Note: the PDK is modified. The flow below ran on ASAP7 with modified .lib files, in which the cells' delays, pin capacitances and power were randomly rescaled. The results are therefore not those of the original ASAP7. The other PDK files (.lef, .gds, wire RC) are unchanged.

File: config.mk
export PLATFORM = asap7
export DESIGN_NAME = instr_fetch_unit
export DESIGN_NICKNAME = d
export VERILOG_FILES = /design/src/rtl/instr_fetch_unit.sv
export SDC_FILE = /design/constraint.sdc
export NUM_CORES = 1
export LEC_CHECK = 0
export ABC_CLOCK_PERIOD_IN_PS = 670
export BUFFER_PORTS_ARGS = -buffer_cell BUFx3_ASAP7_75t_R
export CAP_MARGIN = 10
export CORE_MARGIN = 0.5
export CORE_UTILIZATION = 51
export CORNER = TC
export DETAILED_ROUTE_END_ITERATION = 10
export PLACE_DENSITY = 0.87
export SYNTH_ARGS = -nofsm -noshare
export SYNTH_HDL_FRONTEND = slang
export SYNTH_SLANG_ARGS = --single-unit
export TC_NLDM_LIB_FILES = /design/modified/asap7sc7p5t_AO_RVT_TT_nldm_211120.lib /design/modified/asap7sc7p5t_INVBUF_RVT_TT_nldm_220122.lib /design/modified/asap7sc7p5t_OA_RVT_TT_nldm_211120.lib /design/modified/asap7sc7p5t_SIMPLE_RVT_TT_nldm_211120.lib /design/modified/asap7sc7p5t_SEQ_RVT_TT_nldm_220123.lib
File: constraint.sdc
# times in ps, capacitances in fF
create_clock -name clk -period 670 [get_ports clk]
set_clock_uncertainty 20 [all_clocks]
set_input_delay 33.5 -clock clk [delete_from_list [all_inputs] [get_ports clk]]
set_output_delay 33.5 -clock clk [all_outputs]
set_load 1 [all_outputs]
File: src/rtl/instr_fetch_unit.sv
// rtl/instr_fetch_unit.sv - MIPS front end: PC, instruction fetch handshake, IR and next-PC select
module instr_fetch_unit #(
    parameter logic [31:0] RESET_PC = 32'h0000_0000
) (
    input  logic        clk,
    input  logic        rst,
    input  logic        enable,
    output logic        imem_req,
    output logic [31:0] imem_addr,
    input  logic        imem_ack,
    input  logic [31:0] imem_data,
    output logic [31:0] instr,
    output logic [5:0]  OPCode,
    output logic [5:0]  FCode,
    output logic [4:0]  rs,
    output logic [4:0]  rt,
    output logic [4:0]  rd,
    output logic [4:0]  shamt,
    output logic [15:0] imm,
    output logic        instr_valid,
    input  logic [1:0]  Branch,
    input  logic        zero,
    output logic [31:0] pc,
    output logic [15:0] retire_count
);

    typedef enum logic [1:0] {
        S_IDLE   = 2'd0,
        S_FETCH  = 2'd1,
        S_DECODE = 2'd2,
        S_EXEC   = 2'd3
    } state_t;

    localparam logic [1:0] BR_BEQ  = 2'b00;
    localparam logic [1:0] BR_BNE  = 2'b01;
    localparam logic [1:0] BR_JUMP = 2'b10;

    state_t      state_q, state_d;
    logic [31:0] pc_q, pc_d;
    logic [31:0] ir_q, ir_d;
    logic [15:0] retire_count_q, retire_count_d;

    logic [31:0] pc4;
    logic [31:0] branch_target;
    logic [31:0] jump_target;
    logic [31:0] next_pc;

    // Next-PC selection from the decoder branch code and the ALU zero flag
    always_comb begin
        pc4           = pc_q + 32'd4;
        branch_target = pc4 + {{14{ir_q[15]}}, ir_q[15:0], 2'b00};
        jump_target   = {pc4[31:28], ir_q[25:0], 2'b00};
        next_pc       = pc4;
        case (Branch)
            BR_BEQ:  if (zero)  next_pc = branch_target;
            BR_BNE:  if (!zero) next_pc = branch_target;
            BR_JUMP: next_pc = jump_target;
            default: next_pc = pc4;
        endcase
    end

    // Fetch/decode/execute sequencing; PC and retire count advance only when EXEC closes
    always_comb begin
        state_d        = state_q;
        pc_d           = pc_q;
        ir_d           = ir_q;
        retire_count_d = retire_count_q;
        case (state_q)
            S_IDLE: begin
                if (enable) state_d = S_FETCH;
            end
            S_FETCH: begin
                if (imem_ack) begin
                    ir_d    = imem_data;
                    state_d = S_DECODE;
                end
            end
            S_DECODE: begin
                state_d = S_EXEC;
            end
            S_EXEC: begin
                pc_d           = next_pc;
                retire_count_d = retire_count_q + 16'd1;
                state_d        = enable ? S_FETCH : S_IDLE;
            end
            default: state_d = S_IDLE;
        endcase
    end

    // State, PC, IR and retire counter registers with asynchronous reset
    always_ff @(posedge clk or posedge rst) begin
        if (rst) begin
            state_q        <= S_IDLE;
            pc_q           <= RESET_PC;
            ir_q           <= 32'd0;
            retire_count_q <= 16'd0;
        end else begin
            state_q        <= state_d;
            pc_q           <= pc_d;
            ir_q           <= ir_d;
            retire_count_q <= retire_count_d;
        end
    end

    // Handshake and valid strobes come straight from the state register so they cannot glitch
    always_comb begin
        imem_req    = (state_q == S_FETCH);
        instr_valid = (state_q == S_EXEC);
    end

    assign imem_addr    = pc_q;
    assign pc           = pc_q;
    assign retire_count = retire_count_q;
    assign instr        = ir_q;
    assign OPCode       = ir_q[31:26];
    assign FCode        = ir_q[5:0];
    assign rs           = ir_q[25:21];
    assign rt           = ir_q[20:16];
    assign rd           = ir_q[15:11];
    assign shamt        = ir_q[10:6];
    assign imm          = ir_q[15:0];

endmodule

File: asap7_excerpts/config.mk
# Some lines of asap7/config.mk
# A value set with ?= is a default, which the design's own settings replace.
export DONT_USE_CELLS          = *x1p*_ASAP7* *xp*_ASAP7*
export DONT_USE_CELLS          += SDF* ICG*
export IO_PLACER_H             ?= M4
export IO_PLACER_V             ?= M5
export MIN_ROUTING_LAYER       ?= M2
export MIN_CLK_ROUTING_LAYER   ?= M4
export MAX_ROUTING_LAYER       ?= M7
File: asap7_excerpts/tech.lef
# Some lines of asap7/lef/asap7_tech_1x_201209.lef
LAYER M2
  TYPE ROUTING ;
  DIRECTION HORIZONTAL ;
  WIDTH 0.018 ;
  PITCH 0.045 0.036 ;
END M2
LAYER M3
  TYPE ROUTING ;
  DIRECTION VERTICAL ;
  PITCH 0.036 ;
  WIDTH 0.018 ;
END M3
LAYER M4
  TYPE ROUTING ;
  DIRECTION HORIZONTAL ;
  PITCH 0.048 ;
  WIDTH 0.024 ;
END M4
LAYER M5
  TYPE ROUTING ;
  DIRECTION VERTICAL ;
  PITCH 0.048 ;
  WIDTH 0.024 ;
END M5
LAYER M6
  TYPE ROUTING ;
  DIRECTION HORIZONTAL ;
  PITCH 0.064 ;
  WIDTH 0.032 ;
END M6
LAYER M7
  TYPE ROUTING ;
  DIRECTION VERTICAL ;
  PITCH 0.064 ;
  WIDTH 0.032 ;
  TYPE ROUTING ;
  DIRECTION VERTICAL ;
END M7
# Some lines of asap7/lef/asap7sc7p5t_28_R_1x_220121a.lef
SITE asap7sc7p5t
  CLASS CORE ;
  SIZE 0.054 BY 0.270 ;
END asap7sc7p5t
File: asap7_excerpts/setRC.tcl
# Some lines of asap7/setRC.tcl
# Resistance in kohm and capacitance in fF, per um of wire. Final timing uses extracted values instead.
set_layer_rc -layer M2 -resistance 4.62311E-02 -capacitance 1.84542E-01
set_layer_rc -layer M3 -resistance 3.63251E-02 -capacitance 1.53955E-01
set_layer_rc -layer M4 -resistance 2.03083E-02 -capacitance 1.89434E-01
set_layer_rc -layer M5 -resistance 1.93005E-02 -capacitance 1.71593E-01
set_layer_rc -layer M6 -resistance 1.18619E-02 -capacitance 1.76146E-01
set_layer_rc -layer M7 -resistance 1.25311E-02 -capacitance 1.47030E-01
set_wire_rc -signal -resistance 3.23151E-02 -capacitance 1.73323E-01
set_wire_rc -clock -resistance 5.13971E-02 -capacitance 1.44549E-01
File: asap7_excerpts/modified/cells.lib
/* Modified .lib (not the original ASAP7 values) */
/* An excerpt, not the whole library; the values are the modified ones that the flow read. Cells:
   for some kinds of gate, the type with the most total area after synthesis of the first run. Some
   cells of the worst setup path after synthesis of the first run are included. Some of that path's
   arcs have their delay table, with only the index points near the path's slews and loads. Where
   several tables fit an arc's edges, the slowest sets its delay; tables that set no delay on this
   path are left out. The other tables are samples, cut to their first index points. Units and
   nominal conditions, the same in each file, are given once. Everything else is left out. */
/* /design/modified/asap7sc7p5t_AO_RVT_TT_nldm_211120.lib (modified) */
library (asap7sc7p5t_AO_RVT_TT_nldm_211120) {
  delay_model : table_lookup;
  capacitive_load_unit (1,ff);
  leakage_power_unit : "1pW";
  time_unit : "1ps";
  voltage_unit : "1V";
  input_threshold_pct_fall : 50;
  input_threshold_pct_rise : 50;
  nom_voltage : 0.7;
  output_threshold_pct_fall : 50;
  output_threshold_pct_rise : 50;
  slew_lower_threshold_pct_fall : 10;
  slew_lower_threshold_pct_rise : 10;
  slew_upper_threshold_pct_fall : 90;
  slew_upper_threshold_pct_rise : 90;
  lu_table_template (delay_template_7x7_x1) {
    variable_1 : input_net_transition;
    variable_2 : total_output_net_capacitance;
  }
  cell (AO21x1_ASAP7_75t_R) {
    area : 0.08748;
    leakage_power () {
      value : 150.453;
    }
    pin (Y) {
      direction : output;
      function : "(A1 * A2) + (B)";
      max_capacitance : 46.08;
    }
    pin (A1) {
      direction : input;
      capacitance : 0.533784;
    }
    pin (A2) {
      direction : input;
      capacitance : 0.547219;
    }
    pin (B) {
      direction : input;
      capacitance : 0.547908;
    }
  }
  cell (AO32x2_ASAP7_75t_R) {
    area : 0.13122;
    pin (Y) {
      direction : output;
      function : "(A1 * A2 * A3) + (B1 * B2)";
      max_capacitance : 92.16;
      timing () {
        related_pin : "B2";
        timing_sense : positive_unate;
        timing_type : combinational;
        when : "(A1 * A2 * !A3 * B1)";
        cell_rise (delay_template_7x7_x1) {
          index_1 ("20, 40");
          index_2 ("1.44, 2.88, 5.76");
          values ( \
            "45.2565, 51.645, 62.1072", \
            "51.7545, 58.1782, 68.6271" \
          );
        }
      }
    }
    pin (A1) {
      direction : input;
      capacitance : 0.488063;
    }
    pin (A2) {
      direction : input;
      capacitance : 0.39999;
    }
    pin (A3) {
      direction : input;
      capacitance : 0.445435;
    }
    pin (B1) {
      direction : input;
      capacitance : 0.426685;
    }
    pin (B2) {
      direction : input;
      capacitance : 0.38529;
    }
  }
}
/* /design/modified/asap7sc7p5t_INVBUF_RVT_TT_nldm_220122.lib (modified) */
library (asap7sc7p5t_INVBUF_RVT_TT_nldm_211120) {
  lu_table_template (delay_template_7x7_x1) {
    variable_1 : input_net_transition;
    variable_2 : total_output_net_capacitance;
  }
  power_lut_template (power_template_7x7_x1) {
    variable_1 : input_transition_time;
    variable_2 : total_output_net_capacitance;
  }
  cell (BUFx2_ASAP7_75t_R) {
    area : 0.0729;
    leakage_power () {
      value : 158.254;
    }
    pin (Y) {
      direction : output;
      function : "A";
      max_capacitance : 92.16;
      internal_power () {
        related_pin : "A";
        rise_power (power_template_7x7_x1) {
          index_1 ("5, 10, 20");
          index_2 ("1.44, 2.88");
          values ( \
            "0.163365, 0.171178", \
            "0.159939, 0.167103", \
            "0.152807, 0.15738" \
          );
        }
      }
    }
    pin (A) {
      direction : input;
      capacitance : 0.560993;
    }
  }
  cell (BUFx3_ASAP7_75t_R) {
    area : 0.08748;
    pin (Y) {
      direction : output;
      function : "A";
      max_capacitance : 92.16;
      timing () {
        related_pin : "A";
        timing_sense : positive_unate;
        timing_type : combinational;
        cell_fall (delay_template_7x7_x1) {
          index_1 ("20, 40");
          index_2 ("5.76, 11.52, 23.04");
          values ( \
            "24.3363, 29.9942, 41.0308", \
            "29.9436, 35.7703, 46.7028" \
          );
        }
      }
    }
    pin (A) {
      direction : input;
      capacitance : 0.661069;
    }
  }
  cell (INVx1_ASAP7_75t_R) {
    area : 0.04374;
    leakage_power () {
      value : 50.1356;
    }
    pin (Y) {
      direction : output;
      function : "!A";
      max_capacitance : 46.08;
      timing () {
        related_pin : "A";
        timing_sense : negative_unate;
        timing_type : combinational;
        cell_rise (delay_template_7x7_x1) {
          index_1 ("5, 10, 20");
          index_2 ("0.72, 1.44");
          values ( \
            "9.80815, 13.9746", \
            "12.3531, 16.4946", \
            "16.4623, 21.6814" \
          );
        }
      }
    }
    pin (A) {
      direction : input;
      capacitance : 0.564134;
    }
  }
}
/* /design/modified/asap7sc7p5t_OA_RVT_TT_nldm_211120.lib (modified) */
library (asap7sc7p5t_OA_RVT_TT_nldm_211120) {
  lu_table_template (delay_template_7x7_x1) {
    variable_1 : input_net_transition;
    variable_2 : total_output_net_capacitance;
  }
  cell (OA21x2_ASAP7_75t_R) {
    area : 0.10206;
    leakage_power () {
      value : 199.161;
    }
    pin (Y) {
      direction : output;
      function : "(A1 * B) + (A2 * B)";
      max_capacitance : 92.16;
    }
    pin (A1) {
      direction : input;
      capacitance : 0.64898;
    }
    pin (A2) {
      direction : input;
      capacitance : 0.684322;
    }
    pin (B) {
      direction : input;
      capacitance : 0.670005;
    }
  }
  cell (OA33x2_ASAP7_75t_R) {
    area : 0.1458;
    pin (Y) {
      direction : output;
      function : "(A1 * B1) + (A1 * B2) + (A1 * B3) + (A2 * B1) + (A2 * B2) + (A2 * B3) + (A3 * B1) + (A3 * B2) + (A3 * B3)";
      max_capacitance : 92.16;
      timing () {
        related_pin : "B1";
        timing_sense : positive_unate;
        timing_type : combinational;
        when : "(A1 * !A2 * !A3 * !B2 * !B3)";
        cell_fall (delay_template_7x7_x1) {
          index_1 ("10, 20, 40");
          index_2 ("1.44, 2.88");
          values ( \
            "55.7028, 62.5034", \
            "58.3547, 65.1452", \
            "63.6533, 70.4293" \
          );
        }
      }
    }
    pin (A1) {
      direction : input;
      capacitance : 0.603431;
    }
    pin (A2) {
      direction : input;
      capacitance : 0.568421;
    }
    pin (A3) {
      direction : input;
      capacitance : 0.644016;
    }
    pin (B1) {
      direction : input;
      capacitance : 0.642169;
    }
    pin (B2) {
      direction : input;
      capacitance : 0.619488;
    }
    pin (B3) {
      direction : input;
      capacitance : 0.68453;
    }
  }
}
/* /design/modified/asap7sc7p5t_SIMPLE_RVT_TT_nldm_211120.lib (modified) */
library (asap7sc7p5t_SIMPLE_RVT_TT_nldm_211120) {
  lu_table_template (delay_template_7x7_x1) {
    variable_1 : input_net_transition;
    variable_2 : total_output_net_capacitance;
  }
  power_lut_template (power_template_7x7_x1) {
    variable_1 : input_transition_time;
    variable_2 : total_output_net_capacitance;
  }
  cell (AND2x2_ASAP7_75t_R) {
    area : 0.08748;
    leakage_power () {
      value : 128.816;
    }
    pin (Y) {
      direction : output;
      function : "(A * B)";
      max_capacitance : 92.16;
      timing () {
        related_pin : "A";
        timing_sense : positive_unate;
        timing_type : combinational;
        cell_rise (delay_template_7x7_x1) {
          index_1 ("5, 10");
          index_2 ("1.44, 2.88, 5.76");
          values ( \
            "16.6784, 19.7538, 25.0972", \
            "17.718, 20.7842, 26.1481" \
          );
        }
      }
    }
    pin (A) {
      direction : input;
      capacitance : 0.63799;
    }
    pin (B) {
      direction : input;
      capacitance : 0.694745;
    }
  }
  cell (MAJx2_ASAP7_75t_R) {
    area : 0.13122;
    leakage_power () {
      value : 173.044;
    }
    pin (Y) {
      direction : output;
      function : "(A * B) + (A * C) + (B * C)";
      max_capacitance : 92.16;
      timing () {
        related_pin : "A";
        timing_sense : positive_unate;
        timing_type : combinational;
        cell_rise (delay_template_7x7_x1) {
          index_1 ("5, 10");
          index_2 ("1.44, 2.88");
          values ( \
            "28.7846, 33.8923", \
            "30.744, 35.8416" \
          );
        }
      }
    }
    pin (A) {
      direction : input;
      capacitance : 0.651404;
    }
    pin (B) {
      direction : input;
      capacitance : 1.2292;
    }
    pin (C) {
      direction : input;
      capacitance : 1.04532;
    }
  }
  cell (NAND2x1_ASAP7_75t_R) {
    area : 0.08748;
    leakage_power () {
      value : 72.9884;
    }
    pin (Y) {
      direction : output;
      function : "(!A) + (!B)";
      max_capacitance : 46.08;
      timing () {
        related_pin : "A";
        timing_sense : negative_unate;
        timing_type : combinational;
        cell_rise (delay_template_7x7_x1) {
          index_1 ("5, 10");
          index_2 ("0.72, 1.44");
          values ( \
            "9.6507, 12.4074", \
            "11.246, 14.0932" \
          );
        }
      }
    }
    pin (A) {
      direction : input;
      capacitance : 0.940674;
    }
    pin (B) {
      direction : input;
      capacitance : 0.940814;
    }
  }
  cell (NOR2x1_ASAP7_75t_R) {
    area : 0.08748;
    leakage_power () {
      value : 73.0359;
    }
    pin (Y) {
      direction : output;
      function : "(!A * !B)";
      max_capacitance : 46.08;
      timing () {
        related_pin : "A";
        timing_sense : negative_unate;
        timing_type : combinational;
        cell_rise (delay_template_7x7_x1) {
          index_1 ("5, 10, 20");
          index_2 ("0.72, 1.44, 2.88");
          values ( \
            "10.1608, 13.2324, 19.2834", \
            "11.8069, 14.9027, 20.9853", \
            "14.4205, 17.8654, 23.9805" \
          );
        }
      }
    }
    pin (A) {
      direction : input;
      capacitance : 1.20163;
    }
    pin (B) {
      direction : input;
      capacitance : 1.22062;
    }
  }
  cell (OR3x1_ASAP7_75t_R) {
    area : 0.08748;
    leakage_power () {
      value : 147.192;
    }
    pin (Y) {
      direction : output;
      function : "(A) + (B) + (C)";
      max_capacitance : 46.08;
    }
    pin (A) {
      direction : input;
      capacitance : 0.567849;
    }
    pin (B) {
      direction : input;
      capacitance : 0.53094;
    }
    pin (C) {
      direction : input;
      capacitance : 0.531214;
    }
  }
  cell (OR5x1_ASAP7_75t_R) {
    area : 0.11664;
    pin (Y) {
      direction : output;
      function : "(A) + (B) + (C) + (D) + (E)";
      max_capacitance : 46.08;
      timing () {
        related_pin : "D";
        timing_sense : positive_unate;
        timing_type : combinational;
        cell_fall (delay_template_7x7_x1) {
          index_1 ("10, 20, 40");
          index_2 ("0.72, 1.44");
          values ( \
            "54.5328, 59.9398", \
            "56.9377, 62.3234", \
            "61.1614, 66.5628" \
          );
        }
      }
    }
    pin (A) {
      direction : input;
      capacitance : 0.495995;
    }
    pin (B) {
      direction : input;
      capacitance : 0.45088;
    }
    pin (C) {
      direction : input;
      capacitance : 0.449286;
    }
    pin (D) {
      direction : input;
      capacitance : 0.449891;
    }
    pin (E) {
      direction : input;
      capacitance : 0.485706;
    }
  }
  cell (TIEHIx1_ASAP7_75t_R) {
    area : 0.04374;
    leakage_power () {
      value : 1.29771;
    }
    pin (H) {
      direction : output;
      function : "1";
    }
  }
  cell (XNOR2x2_ASAP7_75t_R) {
    area : 0.16038;
    leakage_power () {
      value : 201.056;
    }
    pin (Y) {
      direction : output;
      function : "(A * B) + (!A * !B)";
      max_capacitance : 92.16;
      timing () {
        related_pin : "A";
        timing_sense : positive_unate;
        timing_type : combinational;
        when : "B";
        cell_rise (delay_template_7x7_x1) {
          index_1 ("5, 10, 20");
          index_2 ("1.44, 2.88");
          values ( \
            "19.8862, 23.2423", \
            "20.9348, 24.2904", \
            "22.9763, 26.3209" \
          );
        }
      }
      internal_power () {
        related_pin : "B";
        when : "!A";
        rise_power (power_template_7x7_x1) {
          index_1 ("5, 10");
          index_2 ("1.44, 2.88");
          values ( \
            "0.41134, 0.417924", \
            "0.408015, 0.414326" \
          );
        }
      }
    }
    pin (A) {
      direction : input;
      capacitance : 0.972655;
    }
    pin (B) {
      direction : input;
      capacitance : 0.940348;
    }
  }
}
/* /design/modified/asap7sc7p5t_SEQ_RVT_TT_nldm_220123.lib (modified) */
library (asap7sc7p5t_SEQ_RVT_TT_nldm_220123) {
  lu_table_template (delay_template_7x7) {
    variable_1 : input_net_transition;
    variable_2 : total_output_net_capacitance;
  }
  power_lut_template (passive_power_template_7x1) {
    variable_1 : input_transition_time;
  }
  cell (DFFASRHQNx1_ASAP7_75t_R) {
    area : 0.37908;
    leakage_power () {
      value : 435.718;
    }
    pin (QN) {
      direction : output;
      function : "IQN";
      max_capacitance : 46.08;
      timing () {
        related_pin : "CLK";
        timing_sense : non_unate;
        timing_type : rising_edge;
        cell_fall (delay_template_7x7) {
          index_1 ("5, 10");
          index_2 ("0.72, 1.44");
          values ( \
            "67.488, 74.9916", \
            "69.6959, 77.2167" \
          );
        }
      }
    }
    pin (CLK) {
      direction : input;
      capacitance : 0.425867;
      internal_power () {
        when : "(!D * !RESETN * !SETN * !QN)";
        rise_power (passive_power_template_7x1) {
          index_1 ("5, 10");
          values ( \
            "0.261674, 0.258826" \
          );
        }
      }
    }
    pin (D) {
      direction : input;
      capacitance : 0.516745;
    }
    pin (RESETN) {
      direction : input;
      capacitance : 0.680607;
    }
    pin (SETN) {
      direction : input;
      capacitance : 0.993094;
    }
    ff (IQN,IQNN) {
      clear : "!SETN";
      clocked_on : "CLK";
      next_state : "!D";
      preset : "!RESETN";
    }
  }
}
(results with the modified .lib)
# Word-level counts from Yosys, hierarchy flattened
# Cells that the tools add are included.
[totals]
register_bits = 82
in_bits = 39
out_inout_bits = 162
wordCells = 25
[op_classes]
n_addsub = 3
n_eq_ne = 7
muxes = 7
n_reduce_logical = 4
[op_table]
columns = ["cell", "n"]
rows = [
  ["$pmux W32 S3", 1],
  ["$mux W32", 2],
  ["$add A32 B3 Y32 const B", 1],
  ["$add A32 B32 Y32", 1],
  ["$add A16 B1 Y16 const B", 1],
  ["$pmux W2 S4", 1],
  ["$eq A2 B2 Y1 const B", 3],
  ["$eq A2 B1 Y1 const B", 2],
  ["$logic_not A2 Y1", 2],
  ["$mux W2", 2],
  ["$reduce_and A2 Y1", 2],
  ["$ne A2 B1 Y1 const B", 1],
  ["$ne A2 B2 Y1 const B", 1],
  ["$mux W1", 1],
]

# Logic depth before layout (Yosys ltp)
# Gate-level depths: netlist of the first run.
[logic_depth]
word_depth = 4
ltp_mapped = 15
mapped_depth_nobuf = 11

# Worst setup path after synthesis of the first run
# OpenSTA, ideal clock, no wires.
[synth_path]
kind = "flip-flop to flip-flop"
from = "reg pc_q[5], in the netlist imem_addr[5]"
to = "reg pc_q[29], in the netlist imem_addr[29]"
setup_time_ps = 31.2
t_arrival_ps = 644.3
required_ps = 618.8
slack_ps = -25.5
stages_incl_launch_ff = 14
n_path_buf = 2
period_less_slack_ps = 695.5
path_cell_list = "DFFASRHQNx1 BUFx6f OR5x1 BUFx3 OR4x2 OA21x2 OA33x2 OA22x2 OA211x2 OAI21x1 AO32x2 AOI211x1 AOI21x1 OA211x2"
[synth_between]
elab_chain_cells = 4
word_cells_on_any_way = 5
classes_between = "2 x add/sub; 3 x mux"
[synth_lines]
columns = ["element", "line_no", "source"]
rows = [
  ["start: declaration", "39", "logic [31:0] pc_q, pc_d;"],
  ["start signal: assignment", "99", "pc_q <= pc_d;"],
  ["$add A32 B3 Y32 (*)", "50", "pc4 = pc_q + 32'd4;"],
  ["$add A32 B32 Y32", "51", "branch_target = pc4 + {{14{ir_q[15]}}, ir_q[15:0], 2'b00};"],
  ["$mux W32, on equally long branches", "56, 55", ""],
  ["$pmux W32 S3 (*)", "54", "case (Branch)"],
]
# Mark *: on every way between the ends. The rest lies on a longest branch, timed or not.
# A chain may end at the register's enable or synchronous reset.

# Worst setup path in the final report of the first run
[layout_path]
from = "reg pc_q[2], in the netlist imem_addr[2]"
to = "reg pc_q[27], in the netlist imem_addr[27]"
# Same word-level chain as after synthesis.

# The excerpt's cells in the synthesized netlist of the first run
[synth_cell_usage]
columns = ["cell_type", "n", "total_area_um2"]
rows = [
  ["DFFASRHQNx1", 80, 30.326],
  ["XNOR2x2", 77, 12.349],
  ["BUFx2", 150, 10.935],
  ["OA21x2", 89, 9.083],
  ["AO21x1", 95, 8.311],
  ["INVx1", 106, 4.636],
  ["OR3x1", 46, 4.024],
  ["AND2x2", 39, 3.412],
  ["NAND2x1", 30, 2.624],
  ["NOR2x1", 24, 2.100],
  ["MAJx2", 5, 0.656],
  ["OR5x1", 5, 0.583],
  ["OA33x2", 3, 0.437],
  ["BUFx3", 2, 0.175],
  ["AO32x2", 1, 0.131],
  ["TIEHIx1", 1, 0.044],
  ["types not in the excerpt (28)", 232, 28.664],
  ["all cells", 985, 118.492],
]

# Cell delays on the worst setup path before layout of the first run
# OpenSTA, ideal clock, no wires.
[synth_launch]
kind = "flip-flop to flip-flop"
launch_clk_at_ps = 0.0
[synth_path_arcs]
columns = ["cell_type", "pins", "edge_in_out", "input_slew_ps", "fanout", "output_load_fF", "arc_delay_ps", "out_arrival_ps"]
rows = [
  ["DFFASRHQNx1", "CLK->QN", "rise->fall", 0.0, 1, 1.26, 70.9, 70.9],
  ["BUFx6f", "A->Y", "fall->fall", 33.7, 9, 6.47, 24.5, 95.4],
  ["OR5x1", "D->Y", "fall->fall", 11.1, 2, 1.19, 58.3, 153.7],
  ["BUFx3", "A->Y", "fall->fall", 23.9, 10, 6.07, 25.7, 179.5],
  ["OR4x2", "C->Y", "fall->fall", 16.0, 6, 4.70, 67.1, 246.6],
  ["OA21x2", "A2->Y", "fall->fall", 34.4, 2, 1.26, 46.6, 293.2],
  ["OA33x2", "B1->Y", "fall->fall", 16.4, 2, 1.25, 56.5, 349.7],
  ["OA22x2", "B1->Y", "fall->fall", 24.1, 1, 0.45, 41.4, 391.1],
  ["OA211x2", "B->Y", "fall->fall", 12.8, 4, 4.08, 64.5, 455.6],
  ["OAI21x1", "A1->Y", "fall->rise", 35.4, 2, 1.33, 31.4, 486.9],
  ["AO32x2", "B2->Y", "rise->rise", 36.8, 4, 2.79, 56.7, 543.7],
  ["AOI211x1", "A1->Y", "rise->fall", 31.2, 1, 1.09, 32.3, 576.0],
  ["AOI21x1", "B->Y", "fall->rise", 40.0, 1, 0.46, 25.2, 601.2],
  ["OA211x2", "B->Y", "rise->rise", 27.8, 1, 0.52, 43.1, 644.3],
]
[synth_capture]
t_arrival_ps = 644.3
required_ps = 618.8
slack_ps = -25.5

(results with the modified .lib)
==> run_results.csv, run 1 <==
group,metric,value,unit
final_layout,fillers,1119,
floorplanning,die_w,16.2,um
setup_path,path_depth,15,
synthesis,synth.area.top_cells,"DFFASRHQNx1, XNOR2x2, BUFx2, OA21x2, AO21x1",
floorplanning,placementRows,56,
run,maxCapViolations,0,
setup_path,crit_fanout,12,
setup_path,critPathMaxStageDelay,82,ps
timing,period_needed,663,ps
final_layout,multi_input_area,72.0,um^2
synthesis,yosysUniqueCellTypes,44,
timing,tightest_slew,250,ps
clocking,cts_root_buf,"BUFx4",
hold_path,min-delay-path-class,"in2async",
synthesis,synth_area,118,um^2
power_and_ir_drop,clockPowerShare,0.051,
power_and_ir_drop,ir_drop,3.11,mV
setup_path,crit_type,"reg2reg",
setup_path,path_buf_inv,4,
synthesis,ys_seq_elements,80,
floorplanning,start_util,0.516,
drt,firstDrtPassIters,5,
power_and_ir_drop,p_sw_frac,0.457,
clocking,cts_sinks,80,
floorplanning,die_area,264,um^2
setup_path,cp_top_family,"compound AO/OA/AOI/OAI gates",
setup_path,timing.critical_path.mode_cell,"BUFx3",
drt,drt_iter0_markers,313,
clocking,cts_buffer_depth,2,
grt,grt_overflow_total,0,
timing,hold_viol_final,6,
final_layout,area_growth,21.7,%
timing,holdWs,-6.35,ps
grt,grt_pass1_wl,4490,um
final_layout,final_util,0.629,
synthesis,ys_top_cells_by_count,"BUFx2, INVx1, AO21x1",
final_layout,drive_gt1_frac,0.505,
clocking,clk_pin_slew,25,ps
synthesis,synth_ff_type,"DFFASRHQNx1",
final_layout,diodes,0,
place,globalplace.congestion,0.598,
setup_path,startpoint_type,"register",
setup_path,required,702,ps
drt,ant_nets,0,
timing,fmax,1510,MHz
power_and_ir_drop,power.switching,0.780,mW
floorplanning,coreArea,229,um^2
setup_path,r2r_cells,15,
drt,wire_per_inst,2.08,um
floorplanning,dieHeight,16.2,um
final_layout,final_nets,1289,
power_and_ir_drop,combPwrFrac,0.780,
setup_path,critPathSlowestCell,"DFFASRHQNx1",
place,dpl.hpwl,2100,um
drt,drt_wl_total,2840,um
synthesis,ys.warnings.count,1,
setup_path,crit_path_end,"imem_addr[27]$_DFFE_PP0P_",
setup_path,r2r_end,"imem_addr[27]$_DFFE_PP0P_",
grt,grt_pass1_vias,9525,
timing,maxSlewHeadroom,0.219,
setup_path,timing.rr.start,"imem_addr[2]$_DFFE_PP0P_",
power_and_ir_drop,seqPwrFrac,0.169,
timing,post-route-period-util,0.989,
power_and_ir_drop,internal_power,0.927,mW
synthesis,synth_top_area_share,0.256,
status,outcome,"complete, but fails checks",
status,violations,"negative hold slack",
grt,grt_max_degree,81,
floorplanning,io_pins,201,
clocking,clk-insertion-delay-late,59,ps
synthesis,async_flop_share,1.00,
setup_path,crit_path_end_kind,"register",
final_layout,register_area,30.3,um^2
timing,finalSetupViolCount,0,
synthesis,synth_seq_area_share,0.256,
grt,grt.total_usage,0.130,
synthesis,yosys.area.top_type,"DFFASRHQNx1",
setup_path,critPathLaunch,"imem_addr[2]$_DFFE_PP0P_",
synthesis,yosysMostFrequentCell,"BUFx2",
setup_path,crit_arrival,695,ps
clocking,h-tree-depth,3,
timing,rsz0062_at_grt,"true",
timing,drv_slew,0,
setup_path,crit_path_cell_trace,"BUFx3 > BUFx6f > AO21x1 > AO221x1 > BUFx3 > OA31x2 > OA21x2 > OR4x1 > OA211x2 > BUFx3 > OA31x2 > OA21x2 > XOR2x2 > AO32x1 > AO21x2",
drt,vias,10100,
clocking,tritoncts,"built",
drt,avgViaCountPerCell,7.41,
drt,drc,0,
setup_path,r2r_slack,7,ps
power_and_ir_drop,cellLeakagePower,132,nW
power_and_ir_drop,power_density,11800,nW/um^2
synthesis,syn_inst,985,
synthesis,postSynthAreaPerCell,0.120,um^2
clocking,cts_made_buffers,9,
place,portBuffers,196,
[sequential cells by signal (all words and copies together), names as in the netlist]
name	count
imem_addr	30
instr	32
retire_count	16
state_q	2
[worst min-delay path by stage]
stage / start / slack [ps] / endpoint
after floorplan: enable / 25 / state_q[0]$_DFFE_PP0P_
after global placement: enable / 42 / state_q[0]$_DFFE_PP0P_
after detailed placement: enable / 43 / state_q[0]$_DFFE_PP0P_
after CTS: imem_data[25] / 3 / instr[25]$_DFFE_PP0P_
after global routing: imem_data[24] / 2 / instr[24]$_DFFE_PP0P_
final: rst / -6 / retire_count[3]$_DFFE_PP0P_
[logic make-up after synthesis]
group	share of synthesized area
other	0.000738
and+or+nand+nor	0.195
adders and majority gates	0.00554
DFF	0.256
buffers and inverters	0.136
xor gates and xnor gates	0.119
AOI/OAI and AO/OA	0.288
[cell type report]
type                    count  share of cell area
clock inverters             7              0.0109
inverters                 106              0.0326
multi-input cells         642               0.499
tie cells                  84              0.0255
clock buffers               9             0.00637
well taps                 112              0.0226
repair buffers            327               0.193
flip-flops and latches     80               0.210
[power groups by stage]
stage | clock (mW) | combinational, mW | sequential, mW
6_report | 0.0873 | 1.33 | 0.289
5_1_grt | 0.0923 | 1.39 | 0.294
4_1_cts | 0.0883 | 1.32 | 0.289
3_5_place_dp | 0 | 1.30 | 0.293
3_3_place_gp | 0 | 1.29 | 0.291
2_1_floorplan | 0 | 1.07 | 0.267
[repair_timing]
| item | in CTS | in global routing |
|---|---|---|
| hold buffers | 67 | 0 |
| setup endpoints to repair | 6 | 7 |
| endpoints found under the hold margin | 65 | 0 |
| setup buffers | 2 | 6 |
| pin swaps | 3 | 9 |
| resized for setup | 0 | 1 |
[layout by cell type (no fill, tap or decap), types with 4 or more instances in the layout]
cell,synthesis,final
AND2x2,39,39
AND3x1,20,20
AND4x1,16,16
AND5x1,7,7
AO21x1,95,95
AO221x1,12,11
AO32x1,10,10
AOI211x1,7,7
AOI21x1,12,12
AOI221x1,4,4
AOI22x1,9,9
BUFx2,150,67
BUFx3,2,257
BUFx4,0,9
DFFASRHQNx1,80,80
INVx1,106,103
MAJx2,5,5
NAND2x1,30,30
NAND3x1,4,4
NOR2x1,24,24
NOR3x1,6,6
OA211x2,19,19
OA21x2,89,89
OA31x2,4,4
OAI21x1,24,24
OR2x2,26,26
OR3x1,46,46
OR4x1,21,20
OR5x1,5,5
TIEHIx1,1,80
TIELOx1,1,4
XNOR2x2,77,77
XOR2x2,11,11
[metrics by stage]
| stage | setup TNS, ps | instances | cell area (um^2) | power (mW) | setup slack [ps] |
|---|---|---|---|---|---|
| finish | 0 | 1367 | 144 | 1.71 | 7.05 |
| global route | -5.74 | 1367 | 144 | 1.77 | -3.95 |
| CTS | 0 | 1361 | 144 | 1.69 | 0.904 |
| detailed placement | -28.4 | 1276 | 136 | 1.60 | -12.4 |
| global placement | 0 | 1276 | 136 | 1.58 | 3.82 |
| floorplan | -98.2 | 1067 | 122 | 1.34 | -25.1 |
[worst reg2reg max path: stages, from the launching register on]
cell and delay, ps:
DFFASRHQNx1 82, BUFx3 23, BUFx6f 19, AO21x1 38
AO221x1 53, BUFx3 25, OA31x2 35, OA21x2 37
OR4x1 52, OA211x2 59, BUFx3 24, OA31x2 39
OA21x2 44, XOR2x2 26, AO32x1 43, AO21x2 39
[layer usage]
metal,track usage,wire [um],vias up
M1,-,-,3760
M2,0.283,900,5419
M3,0.288,1510,798
M4,0.0284,327,151
M5,0.0290,99,0
M6,0,0,0
M7,0,0,-
(Power assumes the default switching activity.)
==> inputs of run 2 (changes only) <==
CELL_PAD_IN_SITES_DETAIL_PLACEMENT = 0   (was default)
CELL_PAD_IN_SITES_GLOBAL_PLACEMENT = 1   (was default)
CORE_UTILIZATION = 39   (was 51)
(results with the modified .lib)
==> run 2 against run 1 <==
  * The run now ends clean
  * Core utilization fell by 15 points
  * Cell area up 0.26%
  * Routed wire length rose by 3.0%
  * Power decreased by 0.23%
  * Combinational power about the same
  * Critical path depth down 3
  * Sequential share of layout area is 0.055 points lower
  * Sequential power about the same
  * Clock power grew 0.9%
  * First-iteration DRC count fell by 33%
  * Fmax down 0.29%
  * Largest power group unchanged
==> run_results.csv, run 2 (synthesis results as in run 1) <==
group,metric,value,unit
status,outcome,"finished, final reports clean",
timing,period_needed,665,ps
setup_path,required,700,ps
timing,drv_slew,0,
final_layout,final_common_cell,"BUFx3",
drt,wire_per_inst,2.11,um
drt,drt_wl_total,2920,um
power_and_ir_drop,power_density,11800,nW/um^2
clocking,cts_sinks,80,
timing,rsz0062_at_grt,"true",
final_layout,diodes,0,
place,globalplace.congestion,0.569,
setup_path,crit_path_end_kind,"register",
timing,tightest_slew,211,ps
floorplanning,die_area,340,um^2
drt,wl_m2,1070,um
setup_path,timing.rr.start,"imem_addr[5]$_DFFE_PP0P_",
clocking,clk_pin_slew,31,ps
setup_path,crit_arrival,695,ps
hold_path,worstHoldPathCells,4,
final_layout,multi_input_area,71.9,um^2
setup_path,crit_path_cell_trace,"OR5x1 > OR4x2 > OA21x2 > OA33x2 > OA22x2 > OA211x2 > BUFx3 > OA31x2 > OA21x2 > XOR2x2 > AO32x1 > AO21x2",
final_layout,fillers,1578,
grt,grt_pass1_wl,4500,um
setup_path,critPathSlowestCell,"DFFASRHQNx1",
drt,ant_nets,0,
power_and_ir_drop,ir_drop,2.53,mV
final_layout,final_util,0.481,
final_layout,final_cell_mix,"BUFx3, INVx1, AO21x1",
drt,drc,0,
setup_path,critPathMaxStageDelay,81,ps
setup_path,r2r_slack,5,ps
timing,hold_viol_final,0,
clocking,cts_root_buf,"BUFx4",
setup_path,crit_type,"reg2reg",
drt,avgViaCountPerCell,7.27,
final_layout,fin_cells,1384,
final_layout,drive_gt1_frac,0.505,
place,dpl.hpwl,2190,um
drt,drt_iter0_markers,209,
timing,fmax,1500,MHz
setup_path,r2r_cells,12,
final_layout,register_area,30.3,um^2
hold_path,min-delay-path-class,"in2reg",
clocking,tritoncts,"built",
floorplanning,start_util,0.394,
clocking,clk-insertion-delay-late,60,ps
grt,grt_pass1_vias,9347,
run,maxCapViolations,0,
power_and_ir_drop,cellLeakagePower,132,nW
grt,grt.total_usage,0.102,
hold_path,min_from,"imem_data[30]",
floorplanning,io_pins,201,
drt,firstDrtPassIters,4,
timing,tns,0,ps
place,placed_cells,1297,
final_layout,largest_reg_flops,32,
grt,grt_max_degree,81,
drt,wl_m4,247,um
hold_path,worstHoldEndpoint,"instr[30]$_DFFE_PP0P_",
timing,finalSetupViolCount,0,
timing,post-route-period-util,0.992,
floorplanning,coreArea,300,um^2
setup_path,crit_fanout,4,
floorplanning,placementRows,64,
clocking,cts_made_buffers,9,
setup_path,r2r_end,"imem_addr[27]$_DFFE_PP0P_",
final_layout,final_nets,1290,
grt,grt_overflow_total,0,
floorplanning,die_w,18.4,um
drt,routed-wl-m3,1520,um
drt,vias,10100,
floorplanning,dieHeight,18.4,um
setup_path,startpoint_type,"register",
timing,maxSlewHeadroom,0.340,
final_layout,area_growth,22.0,%
setup_path,timing.critical_path.mode_cell,"OA21x2",
clocking,cts_buffer_depth,2,
clocking,h-tree-depth,3,
place,portBuffers,196,
run 2: final cells by class:
cell class,count,share of cell area
Clock buffer,9,0.00635
Clock inverter,7,0.00958
Inverter,106,0.0325
Multi-Input combinational cell,642,0.498
Sequential cell,80,0.210
Tap cell,128,0.0258
Tie cell,84,0.0254
Timing Repair Buffer,328,0.193
run 2: per-layer routing:
layer  share of wire  vias to the layer above  track usage
M4             0.084                      138       0.0215
M2              0.36                     5509        0.226
M7                 0                        -            0
M5             0.030                        0       0.0205
M1                 -                     3762            -
M6                 0                        0            0
M3              0.52                      655        0.222
run 2: worst max-delay path, delay by kind of cell (launching register included):
kind                      cells  cell delay, ps
AOI/OAI and AO/OA             8             371
buffers and inverters         1              23
DFF                           1              81
and+or+nand+nor               2             133
xor gates and xnor gates      1              26
run 2: power by group:
| group | internal, mW | leakage (nW) | switching, mW |
|---|---|---|---|
| Combinational | 0.672 | 109 | 0.654 |
| Sequential | 0.224 | 21.7 | 0.0659 |
| Clock | 0.0293 | 2.16 | 0.0588 |
| Total | 0.925 | 132 | 0.779 |
run 2: worst max-delay path by stage:
stage / start / to
finish: imem_addr[5]$_DFFE_PP0P_ / imem_addr[27]$_DFFE_PP0P_
global route: imem_addr[5]$_DFFE_PP0P_ / imem_addr[27]$_DFFE_PP0P_
floorplan: imem_addr[5]$_DFFE_PP0P_ / imem_addr[29]$_DFFE_PP0P_
global placement: imem_addr[6]$_DFFE_PP0P_ / imem_addr[29]$_DFFE_PP0P_
CTS: imem_addr[5]$_DFFE_PP0P_ / imem_addr[27]$_DFFE_PP0P_
detailed placement: imem_addr[6]$_DFFE_PP0P_ / imem_addr[29]$_DFFE_PP0P_
run 2: repair_timing:
item,in CTS,in global routing
setup endpoints to repair,1,10
setup buffers,0,4
hold buffers,67,0
resized for setup,1,2
endpoints found under the hold margin,49,0
pin swaps,0,5
run 2: metrics by stage:
step / hold slack [ps] / cell area, um^2 / setup slack, ps / power (mW)
floorplan: 25.4 / 122 / -25.1 / 1.34
global placement: 42.5 / 137 / 7.07 / 1.59
detailed placement: 43.7 / 137 / -0.436 / 1.60
CTS: 2.48 / 144 / 1.98 / 1.70
global route: 0.221 / 145 / -10.5 / 1.77
finish: 1.23 / 145 / 5.11 / 1.70
